[src/rtl/conv_sched_pkg.sv]
// Shared constants and types for the convolution job scheduler: MMIO map, STATUS layout,
// FSM encoding and the job descriptor.
package conv_sched_pkg;

   localparam int unsigned WORD_W = 32;
   localparam int unsigned JOB_W  = 4 * WORD_W;

   localparam logic [2:0] ADDR_FM_DIM   = 3'd0;
   localparam logic [2:0] ADDR_WT       = 3'd1;
   localparam logic [2:0] ADDR_IFM      = 3'd2;
   localparam logic [2:0] ADDR_OFM      = 3'd3;
   localparam logic [2:0] ADDR_PUSH     = 3'd4;
   localparam logic [2:0] ADDR_STATUS   = 3'd5;
   localparam logic [2:0] ADDR_DONE_CNT = 3'd6;

   localparam int unsigned ST_OVERFLOW = 8;
   localparam int unsigned ST_IDLE     = 7;
   localparam int unsigned ST_BUSY     = 6;
   localparam int unsigned ST_FULL     = 5;
   localparam int unsigned ST_EMPTY    = 4;

   localparam logic [2:0] S_IDLE    = 3'd0;
   localparam logic [2:0] S_LOAD    = 3'd1;
   localparam logic [2:0] S_START   = 3'd2;
   localparam logic [2:0] S_RUN     = 3'd3;
   localparam logic [2:0] S_RELEASE = 3'd4;

   typedef struct packed {
      logic [WORD_W-1:0] fm_dim;
      logic [WORD_W-1:0] wt_offset;
      logic [WORD_W-1:0] ifm_offset;
      logic [WORD_W-1:0] ofm_offset;
   } job_t;

endpackage

[src/rtl/conv_job_fifo.sv]
// Synchronous job-descriptor FIFO with wrapping pointers; a push when full or a pop when
// empty is ignored.
module conv_job_fifo
   import conv_sched_pkg::*;
#(
   parameter int unsigned DEPTH = 4,
   parameter int unsigned CNT_W = 3
) (
   input  logic             clk,
   input  logic             rst,
   input  logic             push,
   input  logic             pop,
   input  job_t             wdata,
   output job_t             rdata,
   output logic             full,
   output logic             empty,
   output logic [CNT_W-1:0] count
);

   localparam int unsigned PTR_W = $clog2(DEPTH);

   logic [JOB_W-1:0] mem [DEPTH];
   logic [PTR_W-1:0] wr_ptr;
   logic [PTR_W-1:0] rd_ptr;
   logic             push_ok;
   logic             pop_ok;

   assign full    = (count == CNT_W'(DEPTH));
   assign empty   = (count == '0);
   assign push_ok = push && !full;
   assign pop_ok  = pop && !empty;
   assign rdata   = job_t'(mem[rd_ptr]);

   // Pointers wrap naturally because DEPTH is a power of two.
   always_ff @(posedge clk) begin
      if (rst) begin
         wr_ptr <= '0;
         rd_ptr <= '0;
         count  <= '0;
      end else begin
         if (push_ok) wr_ptr <= wr_ptr + PTR_W'(1);
         if (pop_ok)  rd_ptr <= rd_ptr + PTR_W'(1);
         case ({push_ok, pop_ok})
            2'b10:   count <= count + CNT_W'(1);
            2'b01:   count <= count - CNT_W'(1);
            default: count <= count;
         endcase
      end
   end

   always_ff @(posedge clk) begin
      if (push_ok) mem[wr_ptr] <= wdata;
   end

endmodule

[src/rtl/conv_job_scheduler.sv]
// Queues MMIO-written conv job descriptors and runs the conv accelerator one job at a time,
// owning the dmem port mux for the duration of each job.
module conv_job_scheduler
   import conv_sched_pkg::*;
#(
   parameter int unsigned FIFO_DEPTH = 4,
   parameter int unsigned CNT_W      = 3
) (
   input  logic        clk,
   input  logic        rst,
   input  logic        cfg_we,
   input  logic [2:0]  cfg_addr,
   input  logic [31:0] cfg_wdata,
   output logic [31:0] cfg_rdata,
   input  logic        conv_idle,
   input  logic        conv_done,
   output logic        conv_start,
   output logic [31:0] conv_fm_dim,
   output logic [31:0] conv_wt_offset,
   output logic [31:0] conv_ifm_offset,
   output logic [31:0] conv_ofm_offset,
   output logic        dmem_sel,
   output logic        sched_irq
);

   logic [2:0]       state;
   logic [2:0]       state_nxt;
   job_t             stage;
   job_t             head;
   logic [31:0]      done_cnt;
   logic             overflow;
   logic             push_req_c;
   logic             pop_c;
   logic             fifo_full;
   logic             fifo_empty;
   logic [CNT_W-1:0] fifo_count;
   logic [31:0]      status_c;

   assign push_req_c = cfg_we && (cfg_addr == ADDR_PUSH);
   assign pop_c      = (state == S_LOAD);

   conv_job_fifo #(
      .DEPTH (FIFO_DEPTH),
      .CNT_W (CNT_W)
   ) u_fifo (
      .clk   (clk),
      .rst   (rst),
      .push  (push_req_c),
      .pop   (pop_c),
      .wdata (stage),
      .rdata (head),
      .full  (fifo_full),
      .empty (fifo_empty),
      .count (fifo_count)
   );

   always_comb begin
      state_nxt = state;
      case (state)
         S_IDLE:    if (!fifo_empty && conv_idle) state_nxt = S_LOAD;
         S_LOAD:    state_nxt = S_START;
         S_START:   state_nxt = S_RUN;
         S_RUN:     if (conv_done) state_nxt = S_RELEASE;
         S_RELEASE: state_nxt = S_IDLE;
         default:   state_nxt = S_IDLE;
      endcase
   end

   // Job outputs are registered on the transition so they line up with the FSM timeline.
   always_ff @(posedge clk) begin
      if (rst) begin
         state           <= S_IDLE;
         stage           <= '0;
         done_cnt        <= '0;
         overflow        <= 1'b0;
         conv_start      <= 1'b0;
         conv_fm_dim     <= '0;
         conv_wt_offset  <= '0;
         conv_ifm_offset <= '0;
         conv_ofm_offset <= '0;
         dmem_sel        <= 1'b0;
         sched_irq       <= 1'b0;
      end else begin
         state      <= state_nxt;
         conv_start <= (state == S_LOAD);
         sched_irq  <= (state == S_RELEASE) && fifo_empty;
         if (cfg_we) begin
            case (cfg_addr)
               ADDR_FM_DIM: stage.fm_dim     <= cfg_wdata;
               ADDR_WT:     stage.wt_offset  <= cfg_wdata;
               ADDR_IFM:    stage.ifm_offset <= cfg_wdata;
               ADDR_OFM:    stage.ofm_offset <= cfg_wdata;
               ADDR_STATUS: overflow         <= 1'b0;
               default:     ;
            endcase
         end
         if (push_req_c && fifo_full) overflow <= 1'b1;
         // A software clear beats the completion increment.
         if (cfg_we && (cfg_addr == ADDR_DONE_CNT)) done_cnt <= '0;
         else if (state == S_RELEASE)               done_cnt <= done_cnt + 32'd1;
         if (state == S_LOAD) begin
            conv_fm_dim     <= head.fm_dim;
            conv_wt_offset  <= head.wt_offset;
            conv_ifm_offset <= head.ifm_offset;
            conv_ofm_offset <= head.ofm_offset;
            dmem_sel        <= 1'b1;
         end
         if ((state == S_RUN) && conv_done) dmem_sel <= 1'b0;
      end
   end

   always_comb begin
      status_c              = '0;
      status_c[ST_OVERFLOW] = overflow;
      status_c[ST_IDLE]     = conv_idle;
      status_c[ST_BUSY]     = (state != S_IDLE);
      status_c[ST_FULL]     = fifo_full;
      status_c[ST_EMPTY]    = fifo_empty;
      status_c[3:0]         = 4'(fifo_count);
   end

   always_comb begin
      cfg_rdata = '0;
      case (cfg_addr)
         ADDR_FM_DIM:   cfg_rdata = stage.fm_dim;
         ADDR_WT:       cfg_rdata = stage.wt_offset;
         ADDR_IFM:      cfg_rdata = stage.ifm_offset;
         ADDR_OFM:      cfg_rdata = stage.ofm_offset;
         ADDR_STATUS:   cfg_rdata = status_c;
         ADDR_DONE_CNT: cfg_rdata = done_cnt;
         default:       cfg_rdata = '0;
      endcase
   end

endmodule
[config.mk]
export PLATFORM = asap7
export DESIGN_NAME = conv_job_scheduler
export DESIGN_NICKNAME = d
export VERILOG_FILES = /design/src/rtl/conv_sched_pkg.sv /design/src/rtl/conv_job_fifo.sv /design/src/rtl/conv_job_scheduler.sv
export SDC_FILE = /design/constraint.sdc
export NUM_CORES = 1
export LEC_CHECK = 0
export ABC_AREA = 1
export BUFFER_PORTS_ARGS = -buffer_cell BUFx2_ASAP7_75t_R
export CAP_MARGIN = 10
export CORE_MARGIN = 1
export CORE_UTILIZATION = 45
export CORNER = BC
export DETAILED_ROUTE_END_ITERATION = 8
export HOLD_SLACK_MARGIN = 15.0
export PLACE_DENSITY = 0.7
export SLEW_MARGIN = 20
export SYNTH_ARGS = -nofsm -noshare
export SYNTH_HDL_FRONTEND = slang
export SYNTH_SLANG_ARGS = --single-unit
[constraint.sdc]
# times in ps, capacitances in fF
create_clock -name clk -period 360 [get_ports clk]
set_input_delay 72 -clock clk [delete_from_list [all_inputs] [get_ports clk]]
set_output_delay 72 -clock clk [all_outputs]
set_load 1 [all_outputs]
==> qor.yml, run 1 <==
grt_start_max_net_pins: 109
n_antenna_cell: 0
run_status: "finished clean"
preCtsSetupSlack_ps: 32.3
worstSetupPathType: "in -> out"
ys.warnings.count: 1
drv_slew: 0
period_needed_ps: 331
initial_core_util: 0.453
ant_nets: 0
num-nets-final: 4652
wirelength_m2_mm: 5.42
synth_nets: 4628
clockBufferDepth: 3
layout-drive-gt1-share: 0.309
worst_pin_slew_ps: 216
critPathSlowestCell: "INVx1"
startpoint_type: "primary input"
cts_tree: "built"
fp.dieW_um: 37.3
synthesis.area_um2: 559
drt_pass1_iterations: 4
min-delay-path-class: "in -> reg"
grt.total_usage: 0.110
slew_headroom: 0.325
clock-root-buffer: "BUFx8"
path_cells: "BUFx2 -> INVx2 -> NAND2x2 -> INVx1 -> AO22x1 -> OR4x1 -> BUFx2"
htreeDepth: 2
wl_m3_mm: 6.17
grt_pass1_vias: 32300
ys_ff_latch: 814
critPathMaxStageDelay_ps: 49
die_area_um2: 1390
post_cts_resize_count: 0
drt-total-wl_mm: 13.1
crit_path_end_kind: "output pin"
syn_area_per_cell_um2: 0.122
grt_pass1_wl_mm: 19.1
viasPerCell: 7.46
core_area_um2: 1240
max_freq_mhz: 3020
post_drt_wl_per_cell_um: 2.63
cts_inserted_buffers: 43
setup_ws_ps: 28.9
power_density_nw_per_um2: 13000
pin_count: 203
setup_viol: 0
dp.cells: 4859
post-cts-setup-buffers: 0
clk_latency_ps: 81
vias: 37100
drtIter0Drc: 894
synth_cell_types: 31
rsz0062_at_grt: "no"
rows: 130
wl_m4_mm: 1.20
required_ps: 288
path_max_fanout: 22
area_growth_pct: 4.63
chipHeight_um: 37.3
final-hold-violation-count: 0
tns_ps: 0
post-route-period-util: 0.920
synth-seq-area-share: 0.424
fin_skew_ps: 10.4
reg2reg_setup_slack_ps: 57
instances_no_fill: 4971
grt-ovfl-total: 0
synth_cells: 4588
place.gp.congestion: 0.595
hpwl_mm: 9.28
nFillCells: 6312
design_power_total_w: 0.00761
irDropWorstVdd_mv: 5.76
ctsHoldBuffers: 33
cts_sinks: 814
maxCapViolations: 0
worst_path_most_repeated_cell: "BUFx2"
path_clk_slew_ps: 15
drc_errors: 0
io_buffers: 202
p_leak_nw: 393
cp.arrival_ps: 259
==> cells in the final DEF (no fill, tap or decap), types with 5 or more instances in the layout <==
cell type | synthesis | final
OA211x2 | 193 | 193
BUFx4f | 6 | 8
NAND2x1 | 307 | 307
NOR2x2 | 5 | 5
AO22x1 | 41 | 41
INVx2 | 5 | 7
BUFx12 | 0 | 11
NOR2x1 | 671 | 671
NOR3x1 | 8 | 8
AO21x1 | 300 | 300
BUFx6f | 59 | 34
INVx3 | 0 | 6
AO21x2 | 289 | 289
BUFx3 | 48 | 56
OR4x1 | 39 | 35
BUFx16f | 0 | 41
AND2x2 | 51 | 51
INVx1 | 803 | 799
AOI21x1 | 152 | 152
OAI21x1 | 16 | 16
BUFx8 | 0 | 5
DFFHQNx1 | 814 | 812
AND3x1 | 57 | 55
NAND3x1 | 9 | 9
OA21x2 | 462 | 462
BUFx2 | 233 | 241
==> critical path: cells and delay by family <==
family / cells / cell delay [ps]
simple gates: 2 / 47
compound gates: 1 / 32
buf+inv: 4 / 101
==> kinds of logic (layout without fill, tap and decap cells) <==
family | after synthesis | in the layout | synth area share
DFF | 814 | 814 | 0.424
xor gates and xnor gates | 4 | 4 | 0.00115
AOI/OAI and AO/OA | 1454 | 1454 | 0.269
and+or+nand+nor | 1158 | 1158 | 0.186
buffers and inverters | 1158 | 1215 | 0.120
==> sequential cells by signal (all words and copies together), names as in the netlist, 2 cells and up <==
name	flops
conv_fm_dim	32
conv_ifm_offset	32
conv_ofm_offset	32
conv_wt_offset	32
done_cnt	32
stage	128
state	3
u_fifo.count	3
u_fifo.mem	512
u_fifo.rd_ptr	2
u_fifo.wr_ptr	2
==> final timing paths <==
check,from,end,cells past startpoint
hold / removal,cfg_wdata[14],stage[14],2
setup reg to reg,u_fifo.count[2],u_fifo.mem[3][83],6
setup / recovery,cfg_addr[2],cfg_rdata[30],7
hold reg to reg,u_fifo.mem[2][115],u_fifo.mem[2][115],2
==> report_power, final <==
part	internal, W	switching [W]	total, W
combinational	0.000498	0.000563	0.00106
clock	0.00138	0.00123	0.00261
sequential	0.00379	0.000149	0.00394
total	0.00566	0.00194	0.00761
==> synth_stat cells <==
cell	number	share of area
INVx2	5	0.00052
AO22x1	41	0.0096
NAND3x1	9	0.0026
OR4x1	39	0.0071
BUFx4f	6	0.0013
BUFx3	48	0.0075
AND3x1	57	0.0089
OR5x1	1	0.00021
OR2x2	2	0.00031
AND2x2	51	0.0080
OAI21x1	16	0.0033
INVx1	803	0.063
OA21x2	462	0.084
AO21x2	289	0.053
OR3x1	1	0.00016
NAND2x2	4	0.0010
NOR3x1	8	0.0023
OA211x2	193	0.040
NOR2x1	671	0.10
AND4x1	2	0.00036
BUFx6f	59	0.015
AO21x1	300	0.047
AOI221x1	1	0.00036
NOR2x2	5	0.0013
BUFx2	233	0.030
AND3x4	1	0.00036
AOI21x1	152	0.032
NAND2x1	307	0.048
DFFHQNx1	814	0.42
XOR2x2	4	0.0011
BUFx12f	4	0.0019
==> layout make-up <==
cell class	count	area, um2	area share
multi-input cells	2616	255	0.436
well taps	326	9.51	0.0162
clock buffers	71	17.7	0.0303
inverters	808	35.5	0.0607
clock inverters	7	0.889	0.00152
flip-flops and latches	814	237	0.406
repair buffers	329	29.0	0.0495
==> metal layers <==
layer	global-route usage	vias to the layer above	share of wire
M5	0.0175	4	0.020
M7	0.000954	-	0.00099
M2	0.273	20500	0.41
M3	0.218	1798	0.47
M6	0	2	0.00031
M1	-	14500	-
M4	0.0262	226	0.092
==> per-stage QoR <==
step,cell area [um2],utilization,hold WS (ps)
after floorplan,559,-,43.5
after CTS,585,0.473,16.4
after global routing,585,0.474,15.4
after detailed placement,564,0.456,44.4
after global placement,564,0.456,44.3
final,585,0.474,21.6
Note: power is estimated with default switching activity, not from simulation.
==> run 2, diff against run 1 <==
--- a/config.mk
+++ b/config.mk
@@ -5,7 +5,6 @@
 export SDC_FILE = /design/constraint.sdc
 export NUM_CORES = 1
 export LEC_CHECK = 0
-export ABC_AREA = 1
 export BUFFER_PORTS_ARGS = -buffer_cell BUFx2_ASAP7_75t_R
 export CAP_MARGIN = 10
 export CORE_MARGIN = 1
@@ -14,6 +13,7 @@
 export DETAILED_ROUTE_END_ITERATION = 8
 export HOLD_SLACK_MARGIN = 15.0
 export PLACE_DENSITY = 0.7
+export RECOVER_POWER = 100
 export SLEW_MARGIN = 20
 export SYNTH_ARGS = -nofsm -noshare
 export SYNTH_HDL_FRONTEND = slang
==> run 2 against run 1 <==
Clock power about the same. Worst hold slack got worse by 2.2 ps. Largest power group unchanged. Via count decreased by 6.0%. Critical endpoint is now cfg_rdata[27]. Sequential power increased by 5%. Cell area decreased by 6.0%. Sequential share of layout area increased by 2.6 points. Setup slack got worse by 13 ps. First-iteration DRC count increased by 6.0%.
==> qor.yml, run 2 <==
run_status: "finished clean"
critPathSlowestCell: "INVx1"
grt_start_max_net_pins: 90  # -17%
pin_count: 203  # unchanged
cts_tree: "built"
path_clk_slew_ps: 16  # about the same
n_antenna_cell: 0  # unchanged
setup_viol: 0  # unchanged
grt_pass1_wl_mm: 18.0  # -5.6%
power_density_nw_per_um2: 14000  # +7.3%
synthTopCellsByArea: "DFFHQNx1 (45%), OA211x2 (11%), NAND2x1 (11%), AOI21x1 (5.7%), OA21x2 (5.0%)"
grt-ovfl-total: 0  # unchanged
path_buf_inv: 4  # unchanged
viasPerCell: 8.07  # +8.2%
fin_skew_ps: 10.7  # +0.303 ps
synth_common_cells: "DFFHQNx1 (814), NAND2x1 (636), OA211x2 (515)"
place.gp.congestion: 0.608  # +2.3%
yosysTopAreaCellShare: 0.450  # +0.0252
io_buffers: 202  # unchanged
final_cell_mix: "DFFHQNx1 (813), NAND2x1 (636), OA211x2 (515), INVx1 (428), AND2x2 (285)"
irDropWorstVdd_mv: 6.02  # +4.5%
instances_no_fill: 4318  # -13%
synth_most_common_cell: "DFFHQNx1"
synth_area_leader_cell: "DFFHQNx1"
slew_headroom: 0.303  # -0.0226
post_drt_wl_per_cell_um: 2.86  # +8.8%
grt.total_usage: 0.110  # +0.000201
chipHeight_um: 36.3  # -2.7%
tns_ps: 0  # unchanged
cts_sinks: 814  # unchanged
maxCapViolations: 0  # unchanged
path_max_fanout: 31  # +41%
p_leak_nw: 387  # -1.5%
power.switching_w: 0.00186  # -4.2%
synthesis.area_um2: 528  # -5.6%
grt_pass1_vias: 29800  # -7.7%
period_needed_ps: 344  # +13.2 ps
layout-drive-gt1-share: 0.373  # +0.0636
p_comb_frac: 0.121  # -0.019
drc_errors: 0  # unchanged
num-nets-final: 4014  # -14%
drtIter0Drc: 948  # +6.0%
pwr-share-seq: 0.540  # +0.022
clk_latency_ps: 80  # -2 ps
synth_cells: 4022  # -12%
drv_slew: 0  # unchanged
worst_path_most_repeated_cell: "BUFx2"
drt_pass1_iterations: 8  # +4
post-route-period-util: 0.956  # +0.0367
switching_share: 0.242  # -0.0131
hpwl_mm: 8.66  # -6.7%
max_freq_mhz: 2900  # -3.8%
synth-seq-area-share: 0.450  # +0.0252
cp.arrival_ps: 272  # +13 ps
crit_path_end_kind: "output pin"
cp_top_family: "buffers and inverters"
rsz0062_at_grt: "no"
htreeDepth: 2  # unchanged
required_ps: 288  # about the same
initial_core_util: 0.454  # +0.00144
design_power_total_w: 0.00768  # +0.95%
path_cells: "BUFx2 -> INVx1 -> AND3x1 -> BUFx2 -> AO221x1 -> BUFx2"
ys.warnings.count: 1  # unchanged
worstSetupPathType: "in -> out"
final_common_cell: "DFFHQNx1"
postLayoutCoreUtil: 0.473  # about the same
clkPwrFrac: 0.340  # -0.003
final-hold-violation-count: 0  # unchanged
core_area_um2: 1160  # -5.9%
rows: 126  # -3.1%
top_regs: "u_fifo.mem: 512 flops, stage: 128 flops"
largest_reg_flops: 512  # unchanged
synthArstFlopShare: 0  # unchanged
dp.cells: 4238  # -13%
p_int_w: 0.00582  # +2.7%
ys_ff_latch: 814  # unchanged
synth_cell_types: 36  # +16%
synth_ff_type: "DFFHQNx1"
area_growth_pct: 4.23
critPathMaxStageDelay_ps: 41  # -8 ps
clock-root-buffer: "BUFx8"
syn_area_per_cell_um2: 0.131  # +7.7%
worst_pin_slew_ps: 223  # +7.22 ps
fp.dieW_um: 36.3  # -2.7%
cts_inserted_buffers: 42  # -2.3%
drt-total-wl_mm: 12.4  # -5.5%
clockBufferDepth: 3  # unchanged
largest-register: "u_fifo.mem"
min-delay-path-class: "in -> reg"
synth_nets: 4062  # -12%
die_area_um2: 1310  # -5.3%
startpoint_type: "primary input"
ant_nets: 0  # unchanged
vias: 34800  # -6.0%
run 2: cell count changes in the layout (fill, tap and decap cells not counted), moves of 202 or more:
cell,delta
NAND2x1,+329
AND2x2,+234
OA211x2,+322
NOR2x1,-658
INVx1,-371
AO21x1,-253
OA21x2,-202
AO21x2,-289
run 2: path summary, 6_finish.rpt:
check / startpoint / end / slack, ps / cells after the start
max: cfg_addr[2] / cfg_rdata[27] / 16 / 6
min: rst / u_fifo.count[1] / 19 / 3
max reg2reg: u_fifo.rd_ptr[1] / conv_fm_dim[7] / 24 / 5
min reg2reg: u_fifo.mem[0][94] / u_fifo.mem[0][94] / 37 / 1
run 2: timing repair:
item                       CTS  global route
setup buffers                0             0
hold buffers                 6             2
resized for setup            0             0
hold endpoints to repair    19             2
setup endpoints to repair    0             0
run 2: cells by family (layout without fill, tap and decap cells):
group | count (synthesis) | in the layout | synth area share
AO/OA/AOI/OAI | 1169 | 1169 | 0.252
flip-flops | 814 | 814 | 0.450
buffers and inverters | 834 | 814 | 0.0940
AND/OR/NAND/NOR | 1185 | 1185 | 0.198
XOR/XNOR | 20 | 20 | 0.00613
run 2: area by class of cell:
cell class | count | area (um2)
fill | 5755 | 613
multi-input combinational | 2374 | 241
sequential | 814 | 237
timing repair buffer | 313 | 24.8
inverter | 429 | 18.8
clock buffer | 64 | 17.5
tap | 316 | 9.21
clock inverter | 8 | 1.47
run 2: power groups by stage:
| stage | logic (W) | registers [W] | clock network (W) |
|---|---|---|---|
| 3_5_place_dp | 0.000925 | 0.00426 | 0 |
| 3_3_place_gp | 0.000916 | 0.00426 | 0 |
| 5_1_grt | 0.000974 | 0.00415 | 0.00272 |
| 4_1_cts | 0.000930 | 0.00415 | 0.00262 |
| 2_1_floorplan | 0.000819 | 0.00421 | 0 |
| 6_report | 0.000928 | 0.00414 | 0.00261 |
run 2: metal layers:
metal  track usage  wire, um
M7               0         0
M6               0         0
M5          0.0206       322
M4          0.0228      1170
M3           0.221      5950
M2           0.271      4920
run 2: through the flow:
step                hold WS (ps)  worst slack (ps)  instance area, um2
floorplan                   35.5              72.7                 528
global placement            36.2              39.9                 534
detailed placement          36.5              38.9                 534
CTS                         15.5              43.9                 553
global route                15.4              17.0                 550
finish                      19.4              15.7                 550
run 2: worst min-delay path: stages:
cell and delay (ps):
BUFx2 10, BUFx2 19, AOI21x1 8
==> run 3, diff against run 2 <==
--- a/config.mk
+++ b/config.mk
@@ -7,6 +7,7 @@
 export LEC_CHECK = 0
 export BUFFER_PORTS_ARGS = -buffer_cell BUFx2_ASAP7_75t_R
 export CAP_MARGIN = 10
+export CORE_ASPECT_RATIO = 0.8
 export CORE_MARGIN = 1
 export CORE_UTILIZATION = 45
 export CORNER = BC
==> constraint.sdc (replaced) <==
# times in ps, capacitances in fF
create_clock -name clk -period 380 [get_ports clk]
set_input_delay 76 -clock clk [delete_from_list [all_inputs] [get_ports clk]]
set_output_delay 76 -clock clk [all_outputs]
set_load 1 [all_outputs]
==> run 3 against run 2 <==
Count of clock-buffer cells in the layout up 3. Sequential power decreased by 5.3%. Cell area fell by 0.73%. Critical path depth rose by 1.
==> qor.yml, run 3 (same netlist as run 2, synthesis figures left out) <==
startpoint_type: "primary input"
cp-endpoint: "cfg_rdata[8]"
post_cts_resize_count: 0  # unchanged
viasPerCell: 8.26  # +2.3%
place.gp.congestion: 0.593  # -2.6%
worstSetupPathType: "in -> out"
preCtsSetupSlack_ps: 42.3  # +3.45 ps
grt-ovfl-total: 0  # unchanged
layout-drive-gt1-share: 0.369  # -0.00311
grt_pass1_vias: 30000  # +0.57%
vias: 35300  # +1.2%
rsz0062_at_grt: "no"
largest-register: "u_fifo.mem"
fin_skew_ps: 9.10  # -1.58 ps
io_buffers: 202  # unchanged
final_cell_mix: "DFFHQNx1 (812), NAND2x1 (636), OA211x2 (515), INVx1 (427), AND2x2 (285)"
setup_ws_ps: 22.8  # +7.16 ps
grt.total_usage: 0.108  # -0.00224
n_antenna_cell: 0  # unchanged
grt_pass1_wl_mm: 17.8  # -1.0%
required_ps: 304  # +16 ps
cp.arrival_ps: 281  # +9 ps
period_needed_ps: 357
htreeDepth: 2  # unchanged
final-hold-violation-count: 0  # unchanged
hpwl_mm: 8.48  # -2.0%
core_area_um2: 1170  # +0.31%
clock-root-buffer: "BUFx8"
wl_m3_mm: 6.05  # +1.7%
p_leak_nw: 385  # -0.70%
drt-total-wl_mm: 12.1  # -1.7%
path_max_fanout: 19  # -39%
drtIter0Drc: 928  # -2.1%
power_density_nw_per_um2: 13100  # -6.2%
slew_headroom: 0.0281  # -0.275
max_freq_mhz: 2800
pin_count: 203  # unchanged
ctsHoldBuffers: 1  # -5
path_clk_slew_ps: 18  # +3 ps
largest_reg_flops: 512  # unchanged
drt_pass1_iterations: 4  # -4
drv_slew: 0  # unchanged
ant_nets: 0  # unchanged
wirelength_m2_mm: 4.79  # -2.5%
cts_inserted_buffers: 40  # -4.8%
crit_path_end_kind: "output pin"
cts_tree: "built"
final_common_cell: "DFFHQNx1"
post-cts-setup-buffers: 0  # unchanged
setup_viol: 0  # unchanged
wl_m4_um: 972  # -17%
num-nets-final: 3996  # -0.45%
reg2reg_to: "u_fifo.mem[0][53]"
r2r_cells: 6  # +1
tns_ps: 0  # unchanged
die_area_um2: 1320  # about the same
clockBufferDepth: 3  # unchanged
initial_core_util: 0.453  # -0.00140
reg2reg_setup_slack_ps: 23  # about the same
r2r-start: "u_fifo.count[0]"
post_drt_wl_per_cell_um: 2.84  # -0.59%
worst_pin_slew_ps: 311  # +87.9 ps
drc_errors: 0  # unchanged
run_status: "finished clean"
postLayoutCoreUtil: 0.468  # -0.00490
clk_latency_ps: 81  # about the same
cts_sinks: 814  # unchanged
post-route-period-util: 0.940
crit_path_start: "cfg_addr[2]"
top_regs: "u_fifo.mem: 512 flops, stage: 128 flops"
min-delay-path-class: "in -> reg"
chipHeight_um: 32.6  # -10%
area_growth_pct: 3.47
fp.dieW_um: 40.3  # +11%
grt_start_max_net_pins: 117  # +30%
irDropWorstVdd_mv: 7.69  # +28%
maxCapViolations: 0  # unchanged
rows: 113  # -10%
run 3: changes by cell type in the layout (fill, tap and decap cells not counted), moves of 3 or more:
cell,change
BUFx3,+3
BUFx2,-10
BUFx16f,-4
BUFx4f,+4
BUFx6f,-7
AND3x1,+3
run 3: critical path, cell delays in order:
cell and delay (ps):
BUFx2 32, INVx1 44, OR3x1 42, OR2x2 23, OA211x2 28, OAI21x1 10
BUFx2 19
run 3: worst min path at each step:
stage,depth (start not counted),endpoint,startpoint
finish,2,stage[24],cfg_wdata[24]
global route,2,stage[28],cfg_wdata[28]
global placement,1,u_fifo.mem[1][91],u_fifo.mem[1][91]
CTS,2,stage[28],cfg_wdata[28]
floorplan,1,u_fifo.mem[1][87],u_fifo.mem[1][87]
detailed placement,1,u_fifo.mem[0][88],u_fifo.mem[0][88]
run 3: metal layers:
| metal | up-vias | track usage | share of wire |
|---|---|---|---|
| M1 | 13200 | - | - |
| M2 | 19800 | 0.261 | 0.39 |
| M3 | 2013 | 0.225 | 0.50 |
| M4 | 297 | 0.0182 | 0.080 |
| M5 | 0 | 0.0194 | 0.028 |
| M6 | 0 | 0 | 0 |
| M7 | - | 0 | 0 |
run 3: where the power goes:
group | internal [W] | switching [W]
Combinational | 0.000506 | 0.000373
Clock | 0.00121 | 0.00115
Sequential | 0.00370 | 0.000223
Total | 0.00541 | 0.00174
run 3: final cells by class:
class	instances	area, um2
Clock inverter	6	0.860
Sequential cell	814	237
Inverter	429	18.8
Fill cell	5794	620
Multi-Input combinational cell	2374	241
Tap cell	283	8.25
Clock buffer	67	16.4
Timing Repair Buffer	297	23.5
run 3: metrics by stage:
| step | power (W) | hold slack (ps) | cell area [um2] | std cells |
|---|---|---|---|---|
| after global routing | 0.00730 | 16.8 | 546 | 4270 |
| after floorplan | 0.00476 | 35.5 | 528 | 4022 |
| after CTS | 0.00717 | 15.4 | 549 | 4270 |
| after detailed placement | 0.00491 | 36.5 | 531 | 4196 |
| after global placement | 0.00490 | 36.2 | 531 | 4196 |
| final | 0.00715 | 23.3 | 546 | 4270 |
